==> config.mk <==
export PLATFORM = ihp-sg13g2
export DESIGN_NAME = uart_tx_mmio
export DESIGN_NICKNAME = d
export VERILOG_FILES = /design/src/rtl/uart_tx_mmio.sv
export SDC_FILE = /design/constraint.sdc
export NUM_CORES = 1
export LEC_CHECK = 0
export BUFFER_PORTS_ARGS = -buffer_cell sg13g2_buf_1
export CAP_MARGIN = 20
export CORE_MARGIN = 17
export CORE_UTILIZATION = 49
export CTS_CLUSTER_SIZE = 4
export DETAILED_ROUTE_END_ITERATION = 12
export MAX_ROUTING_LAYER = Metal4
export PLACE_DENSITY_LB_ADDON = 0.25
export RECOVER_POWER = 25
export SETUP_SLACK_MARGIN = 0.15
export SLEW_MARGIN = 5
export SYNTH_ARGS = -nofsm -noshare
export SYNTH_HDL_FRONTEND = slang
export SYNTH_SLANG_ARGS = --single-unit
export TNS_END_PERCENT = 5
==> constraint.sdc <==
create_clock -name clk -period 1.6 [get_ports clk]
set_clock_uncertainty 0.1 [all_clocks]
set_input_delay 0.24 -clock clk [delete_from_list [all_inputs] [get_ports clk]]
set_output_delay 0.24 -clock clk [all_outputs]
set_load 0.03 [all_outputs]
==> src/rtl/uart_tx_mmio.sv <==
// uart_tx_mmio -- memory-mapped 8N1 UART transmitter with a small transmit FIFO.
//
// Register window (decoded on addr[3:2]):
//   0 TXDATA  write pushes wd[7:0] into the FIFO, reads return 0
//   1 STATUS  read: bit0 busy, bit1 full, bit2 empty, bits[7:3] count,
//             bit8 overflow (sticky); write with wd[8]=1 clears overflow
//   2,3       reserved: reads 0, writes ignored
//
// Ports:
//   clk   system clock, all state updates on the rising edge
//   rst   synchronous active-high reset
//   en    peripheral select from address decode
//   we    write enable, qualified by en
//   addr  byte offset within the UART window
//   wd    write data
//   rd    combinational read data (0 unless en=1 and we=0)
//   tx    registered serial output, idle high
module uart_tx_mmio #(
  parameter int CLK_DIV    = 16,
  parameter int FIFO_DEPTH = 4
) (
  input  logic        clk,
  input  logic        rst,
  input  logic        en,
  input  logic        we,
  input  logic [3:0]  addr,
  input  logic [31:0] wd,
  output logic [31:0] rd,
  output logic        tx
);

  localparam int          PW       = (FIFO_DEPTH > 1) ? $clog2(FIFO_DEPTH) : 1;
  localparam int          CW       = PW + 1;
  localparam logic [15:0] BAUD_MAX = 16'(CLK_DIV - 1);

  typedef enum logic [1:0] {
    IDLE,
    START,
    DATA,
    STOP
  } state_t;

  state_t          r_state;
  logic [15:0]     r_baud;
  logic [2:0]      r_bit;
  logic [7:0]      r_shift;
  logic            r_tx;

  logic [7:0]      r_mem [FIFO_DEPTH];
  logic [PW-1:0]   r_wptr;
  logic [PW-1:0]   r_rptr;
  logic [CW-1:0]   r_count;
  logic            r_ovf;

  logic            w_wr_acc;
  logic            w_rd_acc;
  logic            w_sel_tx;
  logic            w_sel_st;
  logic            w_empty;
  logic            w_full;
  logic            w_baud_end;
  logic            w_pop;
  logic            w_push_req;
  logic            w_push;
  logic            w_drop;
  logic [2:0]      w_next_bit;
  logic [31:0]     w_status;
  logic            w_unused;

  assign w_wr_acc   = en & we;
  assign w_rd_acc   = en & ~we;
  assign w_sel_tx   = (addr[3:2] == 2'd0);
  assign w_sel_st   = (addr[3:2] == 2'd1);
  assign w_empty    = (r_count == '0);
  assign w_full     = (r_count == CW'(FIFO_DEPTH));
  assign w_baud_end = (r_baud == BAUD_MAX);
  assign w_next_bit = r_bit + 3'd1;

  // The FSM takes the head either from IDLE or at the very end of STOP, so
  // back-to-back frames have no idle gap.
  assign w_pop = ~w_empty & ((r_state == IDLE) | ((r_state == STOP) & w_baud_end));

  // A pop on the same edge frees a slot, so a push to a full FIFO still lands.
  assign w_push_req = w_wr_acc & w_sel_tx;
  assign w_push     = w_push_req & (~w_full | w_pop);
  assign w_drop     = w_push_req & w_full & ~w_pop;

  assign w_status = {23'd0, r_ovf, 5'(r_count), w_empty, w_full, (r_state != IDLE)};

  assign w_unused = &{1'b0, wd[31:9], addr[1:0]};

  always_comb begin
    rd = '0;
    if (w_rd_acc && w_sel_st) begin
      rd = w_status;
    end
  end

  assign tx = r_tx;

  // Transmit FIFO and sticky overflow flag.
  always_ff @(posedge clk) begin
    if (rst) begin
      r_wptr  <= '0;
      r_rptr  <= '0;
      r_count <= '0;
      r_ovf   <= 1'b0;
    end else begin
      if (w_push) begin
        r_mem[r_wptr] <= wd[7:0];
        r_wptr        <= r_wptr + 1'b1;
      end
      if (w_pop) begin
        r_rptr <= r_rptr + 1'b1;
      end
      case ({w_push, w_pop})
        2'b10:   r_count <= r_count + 1'b1;
        2'b01:   r_count <= r_count - 1'b1;
        default: r_count <= r_count;
      endcase
      if (w_drop) begin
        r_ovf <= 1'b1;
      end else if (w_wr_acc && w_sel_st && wd[8]) begin
        r_ovf <= 1'b0;
      end
    end
  end

  // Serial framing FSM; tx is registered and changes only on state/bit steps.
  always_ff @(posedge clk) begin
    if (rst) begin
      r_state <= IDLE;
      r_tx    <= 1'b1;
      r_baud  <= '0;
      r_bit   <= '0;
      r_shift <= '0;
    end else begin
      case (r_state)
        IDLE: begin
          r_baud <= '0;
          r_bit  <= '0;
          r_tx   <= 1'b1;
          if (w_pop) begin
            r_shift <= r_mem[r_rptr];
            r_state <= START;
            r_tx    <= 1'b0;
          end
        end
        START: begin
          if (w_baud_end) begin
            r_baud  <= '0;
            r_bit   <= '0;
            r_state <= DATA;
            r_tx    <= r_shift[0];
          end else begin
            r_baud <= r_baud + 16'd1;
          end
        end
        DATA: begin
          if (w_baud_end) begin
            r_baud <= '0;
            if (r_bit == 3'd7) begin
              r_bit   <= '0;
              r_state <= STOP;
              r_tx    <= 1'b1;
            end else begin
              r_bit <= w_next_bit;
              r_tx  <= r_shift[w_next_bit];
            end
          end else begin
            r_baud <= r_baud + 16'd1;
          end
        end
        STOP: begin
          if (w_baud_end) begin
            r_baud <= '0;
            if (w_pop) begin
              r_shift <= r_mem[r_rptr];
              r_state <= START;
              r_tx    <= 1'b0;
            end else begin
              r_state <= IDLE;
              r_tx    <= 1'b1;
            end
          end else begin
            r_baud <= r_baud + 16'd1;
          end
        end
        default: begin
          r_state <= IDLE;
          r_tx    <= 1'b1;
          r_baud  <= '0;
          r_bit   <= '0;
        end
      endcase
    end
  end

endmodule

==> results.toml, run 1 <==
[cells_and_area]
syn2layout_area_growth_pct = 20.61
finish.utilization = 0.6179
drive_gt1_frac = 0.1002
post-route-cell-area_um2 = 8207
diodes = 0
layout.nets = 533
fin_cells = 499

[cts]
clock-sinks = 72
cts_hold_buf = 0
cts_root_buf = "buf_4"
ctsLongestPathBuffers = 2
cts-htree-levels = 4
cts.clk_slew.worst_paths_ns = 0.03
worstSkewPairLatency_ns = 0.33
cts_tree = "done"
numCtsBuffers = 17

[global_routing]
grt_max_degree = 17
grt-ovfl-total = 0
grt.total_usage = 0.09005
grt_pass1_vias = 2907
antenna_found_initial = 0
grt_pass1_wl_um = 17500

[yosys]
synth.distinct_cells = 33
yosys-top-cells-area = "dfrbpq_1 (52%), mux2_1 (9.3%), mux4_1 (5.0%)"
synth_comb_area_leader = "simple AND/OR/NAND/NOR gates"
synth-seq-cells = 72
synth_area_um2 = 6804
synthMuxAreaShare = 0.1437
seq_area_frac_synth = 0.5184
post-synth-top-count-cell = "dfrbpq_1"
synth_xor_xnor_area_share = 0.03200
yosysWarnings = 1
synth_top_area_frac = 0.5184
synth-main-ff-cell = "dfrbpq_1"
synth_compound_area_frac = 0.07572
yosysTopAreaCell = "dfrbpq_1"
syn_area_per_cell_um2 = 18.95
yosys.area_share.simple = 0.1728
ys_top_cells_by_count = "dfrbpq_1 (72), buf_1 (42), mux2_1 (35)"
synthCells = 359

[placed_design]
post-dp-hpwl_um = 7964
place_inst = 460
place_ws_ns = -0.05479
io_buffers = 22
place_congestion = 0.6478
dpl-instance-area_um2 = 7590

[sta]
grt_setup_unrepaired = "yes"
fin_crit_sh = 0.9200
slew_violations = 0
setup_slack_ns = 0.1280
hold_viol_final = 0
relSlewSlack = 0.8191
timing_worst_slew_pin_value_ns = 0.4535
fin_crit_ns = 1.472
setup_viol = 0
fmax_mhz = 679.3
drv_fanout = 1

[status]
status = "finished with violations"
violations = "fanout limit"

[route]
viasPerCell = 5.491
drtIter0Drc = 105
finalWirelength_um = 10730
wl_metal4_um = 193
route.detailed.drc = 0
dr_wl_metal3_um = 4770
postRouteAntennaNets = 0
first_pass_iters = 4
wl_metal2_um = 5761
vias = 2740
routedWlPerCell_um = 21.49

[floorplanning]
design.core.area_um2 = 13280
die_height_um = 151.8
start_util = 0.5123
well_tap_count = 0
ios = 73
die_area_um2 = 23050
num_rows = 30
fp.dieW_um = 151.8

[critical_path]
rrSetupSlack_ns = 0.13
cp_max_fo = 8
slowest_stage = "dfrbpq_2"
crit_chain = "and4_2 -> and4_1 -> a221oi_1 -> buf_8 -> nor4_2 -> buf_8 -> mux2_1"
end_kind = "register"
max_stage_delay_ns = 0.20
cp.arrival_ns = 1.58
path_class = "reg2reg"
cp_common_cell = "buf_8"
critPathLaunchType = "register"
required_ns = 1.71

[job]
drv_cap = 0

[power]
power.total_mw = 4.124
power.density_nw_per_um2 = 502.6
ir_worst_vdd_uv = 4813
leakage_nw = 359.3

[min_path]
min_path_type = "in2reg"
final timing paths:
path / from / end / cells past startpoint
max: r_baud[1]$_SDFF_PP0_ / r_mem[1][0]$_DFFE_PP_ / 7
min: wd[5] / r_mem[2][5]$_DFFE_PP_ / 2
max reg2reg: r_baud[1]$_SDFF_PP0_ / r_mem[1][0]$_DFFE_PP_ / 7
min reg2reg: r_ovf$_SDFFE_PP0P_ / r_ovf$_SDFFE_PP0P_ / 2
worst max-delay path: cells and delay by family (launching register included):
kind / cells / cell delay, ns
AO/OA/AOI/OAI: 1 / 0.11
flip-flops: 1 / 0.20
buffers and inverters: 2 / 0.26
AND/OR/NAND/NOR: 3 / 0.52
multiplexers: 1 / 0.17
flip-flops by register name, summed over array words and instances (netlist names), named ones only:
| name | count |
|---|---|
| r_bit | 3 |
| r_shift | 8 |
| r_wptr | 2 |
| r_baud | 16 |
| r_count | 3 |
| r_state | 2 |
| r_rptr | 2 |
| r_ovf | 1 |
| r_mem | 32 |
| tx | 1 |
cell type report:
cell class,count,area (um^2)
flip-flops and latches,72,3545
fillers,672,5075
repair buffers,65,553.4
clock inverters,8,43.55
inverters,7,38.10
tie cells,97,704.0
clock buffers,17,391.9
multi-input cells,233,2930
kinds of logic (layout without fill, tap and decap cells):
family,count (synthesis),count (layout)
xor gates and xnor gates,15,15
DFF,72,72
AOI/OAI and AO/OA,53,53
other,2,97
buffers and inverters,52,97
and+or+nand+nor,121,121
muxes,44,44
cells in the final DEF, fill, tap and decap left out, types with 2 or more instances in the layout:
cell type | Yosys | routed
or3_1 | 3 | 3
xnor2_1 | 6 | 6
dfrbpq_2 | 0 | 10
mux4_1 | 9 | 9
o21ai_1 | 20 | 20
inv_1 | 7 | 15
buf_8 | 0 | 20
buf_4 | 1 | 2
a22oi_1 | 2 | 2
nor3_1 | 8 | 7
and2_1 | 7 | 7
or2_1 | 5 | 5
nand3b_1 | 5 | 5
tielo | 1 | 25
xor2_1 | 9 | 9
nor4_2 | 5 | 7
buf_1 | 42 | 55
or4_1 | 2 | 2
nand2_1 | 11 | 10
nor4_1 | 4 | 2
and4_1 | 4 | 3
dfrbpq_1 | 72 | 62
a221oi_1 | 5 | 5
nor2b_1 | 4 | 4
nor2_2 | 1 | 2
a21oi_1 | 25 | 24
nand3_1 | 15 | 15
mux2_1 | 35 | 35
nand2b_1 | 6 | 6
tiehi | 1 | 72
nand4_1 | 9 | 9
nor2_1 | 31 | 30
buf_2 | 2 | 5
metal layers:
metal | track usage | vias up | part of all wire
Metal5 | - | - | 0
Metal4 | 0 | 0 | 0.018
Metal3 | 0.1035 | 40 | 0.44
Metal2 | 0.1624 | 1196 | 0.54
Metal1 | - | 1504 | -
repair_timing:
item / 4_1_cts / 5_1_grt
setup buffers: 6 / 8
setup endpoints to repair: 44 / 65
gates cloned: 0 / 0
pin swaps: 6 / 10
gates resized for setup: 10 / 14
report_power, final:
| part | internal, mW | switching, mW |
|---|---|---|
| registers | 2.58 | 0.0374 |
| clock network | 0.767 | 0.483 |
| logic | 0.127 | 0.128 |
stage by stage:
stage / TNS, ns / hold WS [ns]
after floorplan: 0 / 0.1798
after global placement: -0.2441 / 0.1979
after detailed placement: -0.4488 / 0.1974
after CTS: 0 / 0.02842
after global routing: 0 / 0.01745
final: 0 / 0.04051
(Power assumes the default switching activity.)
==> run 2, diff against run 1 <==
==> constraint.sdc (replaced) <==
create_clock -name clk -period 1.8 [get_ports clk]
set_clock_uncertainty 0.1 [all_clocks]
set_input_delay 0.27 -clock clk [delete_from_list [all_inputs] [get_ports clk]]
set_output_delay 0.27 -clock clk [all_outputs]
set_load 0.03 [all_outputs]
==> results.toml, run 2 (synthesized netlist as in run 1, its figures left out) <==
[sta]
fin_crit_ns = 1.614
setup_viol = 0
finalSetupTns_ns = 0
drv_fanout = 1
grt_setup_unrepaired = "yes"
relSlewSlack = 0.8221
timing_worst_slew_pin_value_ns = 0.4460
fmax_mhz = 619.6
hold_viol_final = 0
fin_crit_sh = 0.8966
slew_violations = 0

[floorplanning]
num_rows = 30
die_area_um2 = 23050
start_util = 0.5123
die_height_um = 151.8
fp.dieW_um = 151.8
ios = 73
well_tap_count = 0
design.core.area_um2 = 13280

[power]
power.density_nw_per_um2 = 461.9
leakage_nw = 368.5
power.total_mw = 3.670
ir_worst_vdd_uv = 4096

[placed_design]
io_buffers = 22
dpl-instance-area_um2 = 7503
place_congestion = 0.6411
post-dp-hpwl_um = 7943

[global_routing]
grt_pass1_vias = 2804
grt.total_usage = 0.09017
grt-ovfl-total = 0
antenna_found_initial = 0
grt_max_degree = 17
grt_pass1_wl_um = 17220

[route]
top_layer = "Metal4"
route.detailed.drc = 0
viasPerCell = 5.682
drtIter0Drc = 182
vias = 2733
wl_metal2_um = 5658
dr_wl_metal3_um = 4545
wl_metal4_um = 302
finalWirelength_um = 10510
first_pass_iters = 4
routedWlPerCell_um = 21.84
postRouteAntennaNets = 0

[critical_path]
required_ns = 1.88
cp.arrival_ns = 1.69
cp_max_fo = 8
critPathLaunchType = "register"
path_class = "reg2reg"
end_kind = "register"

[cells_and_area]
finish.utilization = 0.5982
nFillCells = 696
top_regs = "r_mem x32, r_baud x16, r_shift x8"
seq_area_um2 = 3527
largest_register_ffs = 32
multiInputGateArea_um2 = 2887
top_register = "r_mem"
layout.nets = 515
drive_gt1_frac = 0.05613
diodes = 0
mostFrequentLayoutCells = "dfrbpq_1 (72), tiehi (72), buf_1 (43)"
syn2layout_area_growth_pct = 16.77
post-route-cell-area_um2 = 7945

[min_path]
min_path_type = "in2reg"

[cts]
cts_tree = "done"
cts-htree-levels = 4
numCtsBuffers = 17
worstSkewPairLatency_ns = 0.33
ctsLongestPathBuffers = 2
cts.clk_slew.worst_paths_ns = 0.03
cts_root_buf = "buf_4"
cts_hold_buf = 0
clock-sinks = 72

[status]
violations = "fanout limit"
status = "finished with violations"

[job]
drv_cap = 0
[run 2: changes by cell type in the layout (fill, tap and decap cells not counted), sizes merged]
cell | previous run | this run
buf | 82 | 64
[run 2: final timing paths]
check	slack, ns	cells past startpoint	endpoint	startpoint
setup / recovery	0.19	7	r_state[0]$_SDFFE_PP0P_	r_baud[0]$_SDFF_PP0_
hold / removal	0.04	2	r_rptr[0]$_SDFFE_PP0P_	rst
setup reg to reg	0.19	7	r_state[0]$_SDFFE_PP0P_	r_baud[0]$_SDFF_PP0_
hold reg to reg	0.21	2	r_shift[1]$_SDFFE_PP0P_	r_shift[1]$_SDFFE_PP0P_
[run 2: stage by stage]
step	std cells	hold slack, ns	setup WS (ns)
6_report	481	0.03513	0.1860
5_1_grt	481	0.02318	0.07012
4_1_cts	480	0.02921	0.1563
3_5_place_dp	455	0.2028	0.09689
3_3_place_gp	455	0.1982	0.1281
2_1_floorplan	454	0.1798	0.2712
[run 2: cell type report]
class	instances	area share
tie cells	97	0.08860
clock inverters	8	0.005481
flip-flops and latches	72	0.4439
multi-input cells	233	0.3633
inverters	7	0.004796
repair buffers	47	0.04453
clock buffers	17	0.04933
[run 2: what timing repair did]
| action | in CTS | in global routing |
|---|---|---|
| resized for setup | 0 | 0 |
| endpoints found under the setup margin | 0 | 39 |
| setup buffers | 0 | 1 |
[run 2: worst max-delay path, stage by stage, from the launching register on]
cell	delay (ns)
dfrbpq_1	0.22
and4_1	0.21
and4_1	0.20
buf_1	0.13
buf_1	0.18
and4_1	0.19
a21oi_1	0.04
a221oi_1	0.18
[run 2: where the power goes]
group / internal [mW] / total, mW / switching [mW]
Combinational: 0.107 / 0.219 / 0.112
Sequential: 2.29 / 2.33 / 0.0345
Clock: 0.682 / 1.12 / 0.441
Total: 3.08 / 3.67 / 0.588
[run 2: routing by layer]
metal,vias to the layer above,global-route usage
Metal5,-,-
Metal4,0,0
Metal3,85,0.09961
Metal2,1187,0.1679
Metal1,1461,-
==> run 3, diff against run 2 <==
--- a/config.mk
+++ b/config.mk
@@ -7,7 +7,7 @@
 export LEC_CHECK = 0
 export BUFFER_PORTS_ARGS = -buffer_cell sg13g2_buf_1
 export CAP_MARGIN = 20
-export CORE_MARGIN = 17
+export CORE_MARGIN = 24
 export CORE_UTILIZATION = 49
 export CTS_CLUSTER_SIZE = 4
 export DETAILED_ROUTE_END_ITERATION = 12
==> results.toml, run 3 (synthesized netlist as in run 1, its figures left out) <==
[status]
status = "finished with violations"
violations = "fanout limit"

[cells_and_area]
multiInputGateArea_um2 = 2887
fin_cells = 480
seq_area_um2 = 3527
mostFrequentLayoutCells = "dfrbpq_1 (72), tiehi (72), buf_1 (42)"
diodes = 0
drive_gt1_frac = 0.05625
largest_register_ffs = 32
layout.nets = 514
syn2layout_area_growth_pct = 16.88
nFillCells = 711
top_regs = "r_mem x32, r_baud x16, r_shift x8"
top_register = "r_mem"
post-route-cell-area_um2 = 7953

[route]
routedWlPerCell_um = 22.79
route.detailed.drc = 0
dr_wl_metal3_um = 4769
wl_metal2_um = 6022
viasPerCell = 5.563
finalWirelength_um = 10940
vias = 2670
wl_metal4_um = 149
postRouteAntennaNets = 0
drtIter0Drc = 136
first_pass_iters = 4

[sta]
hold_slack_ns = 0.03985
slew_violations = 0
finalSetupTns_ns = 0
hold_viol_final = 0
drv_fanout = 1
setup_viol = 0
relSlewSlack = 0.8315
fin_crit_sh = 0.8922
fin_crit_ns = 1.606
grt_setup_unrepaired = "yes"
timing_worst_slew_pin_value_ns = 0.4226
fmax_mhz = 622.7

[critical_path]
required_ns = 1.90
path_class = "reg2reg"
cp_max_fo = 8
critPathLaunchType = "register"
cp.arrival_ns = 1.71
ff2ff_path_depth = 7
end_kind = "register"

[power]
power.total_mw = 3.671
leakage_nw = 368.9
power.density_nw_per_um2 = 461.6
ir_worst_vdd_uv = 3228

[cts]
cts.clk_slew.worst_paths_ns = 0.03
cts-htree-levels = 4
worstSkewPairLatency_ns = 0.33
ctsLongestPathBuffers = 2
numCtsBuffers = 17
cts_root_buf = "buf_4"
cts_tree = "done"
clock-sinks = 72

[global_routing]
grt-ovfl-total = 0
grt_pass1_vias = 2814
grt.total_usage = 0.07683
grt_max_degree = 17
antenna_found_initial = 0
grt_pass1_wl_um = 17860

[placed_design]
post-dp-hpwl_um = 8300
dpl-instance-area_um2 = 7495
place_congestion = 0.6682
place_inst = 454
io_buffers = 22

[floorplanning]
die_area_um2 = 27500
start_util = 0.5102
ios = 73
fp.dieW_um = 165.8
die_height_um = 165.8
design.core.area_um2 = 13340
well_tap_count = 0
num_rows = 30

[job]
drv_cap = 0

[min_path]
min_path_type = "in2reg"
worst_hold_path.num_cells = 2
-- run 3: path summary, 6_finish.rpt --
path	from	endpoint	slack [ns]
setup / recovery	r_baud[3]$_SDFF_PP0_	r_shift[2]$_SDFFE_PP0P_	0.19
hold / removal	rst	r_wptr[0]$_SDFFE_PP0P_	0.04
setup reg to reg	r_baud[3]$_SDFF_PP0_	r_shift[2]$_SDFFE_PP0P_	0.19
hold reg to reg	r_ovf$_SDFFE_PP0P_	r_ovf$_SDFFE_PP0P_	0.21
-- run 3: area by class of cell --
class,instances,area share
sequential,72,0.4435
multi-input combinational,233,0.3630
tie,97,0.08852
clock buffer,17,0.04928
timing repair buffer,46,0.04540
clock inverter,8,0.005476
inverter,7,0.004791
-- run 3: power by group --
group          total, mW  internal [mW]  switching [mW]
Combinational      0.222          0.109           0.113
Clock               1.12          0.682           0.438
Sequential          2.33           2.29          0.0347
Total               3.67           3.08           0.586
-- run 3: repair_timing --
action | 4_1_cts | 5_1_grt
hold buffers | 0 | 0
setup endpoints to repair | 0 | 41
gates resized for setup | 0 | 2
hold endpoints to repair | 0 | 0
setup buffers | 0 | 1
-- run 3: stage by stage --
| stage | util | worst slack (ns) |
|---|---|---|
| 2_1_floorplan | - | 0.2712 |
| 3_3_place_gp | 0.5620 | 0.1064 |
| 3_5_place_dp | 0.5620 | 0.06914 |
| 4_1_cts | 0.5947 | 0.1610 |
| 5_1_grt | 0.5963 | 0.07014 |
| 6_report | 0.5963 | 0.1940 |
-- run 3: routing by layer --
layer,GRT usage,part of all wire
Metal5,-,0
Metal4,0,0.014
Metal3,0.08655,0.44
Metal2,0.1412,0.55
-- run 3: worst max-delay path: stages (launching register included) --
cell	delay (ns)
dfrbpq_1	0.21
and4_1	0.24
and4_1	0.20
buf_1	0.15
a21oi_1	0.18
buf_1	0.19
o21ai_1	0.13
a21oi_1	0.09
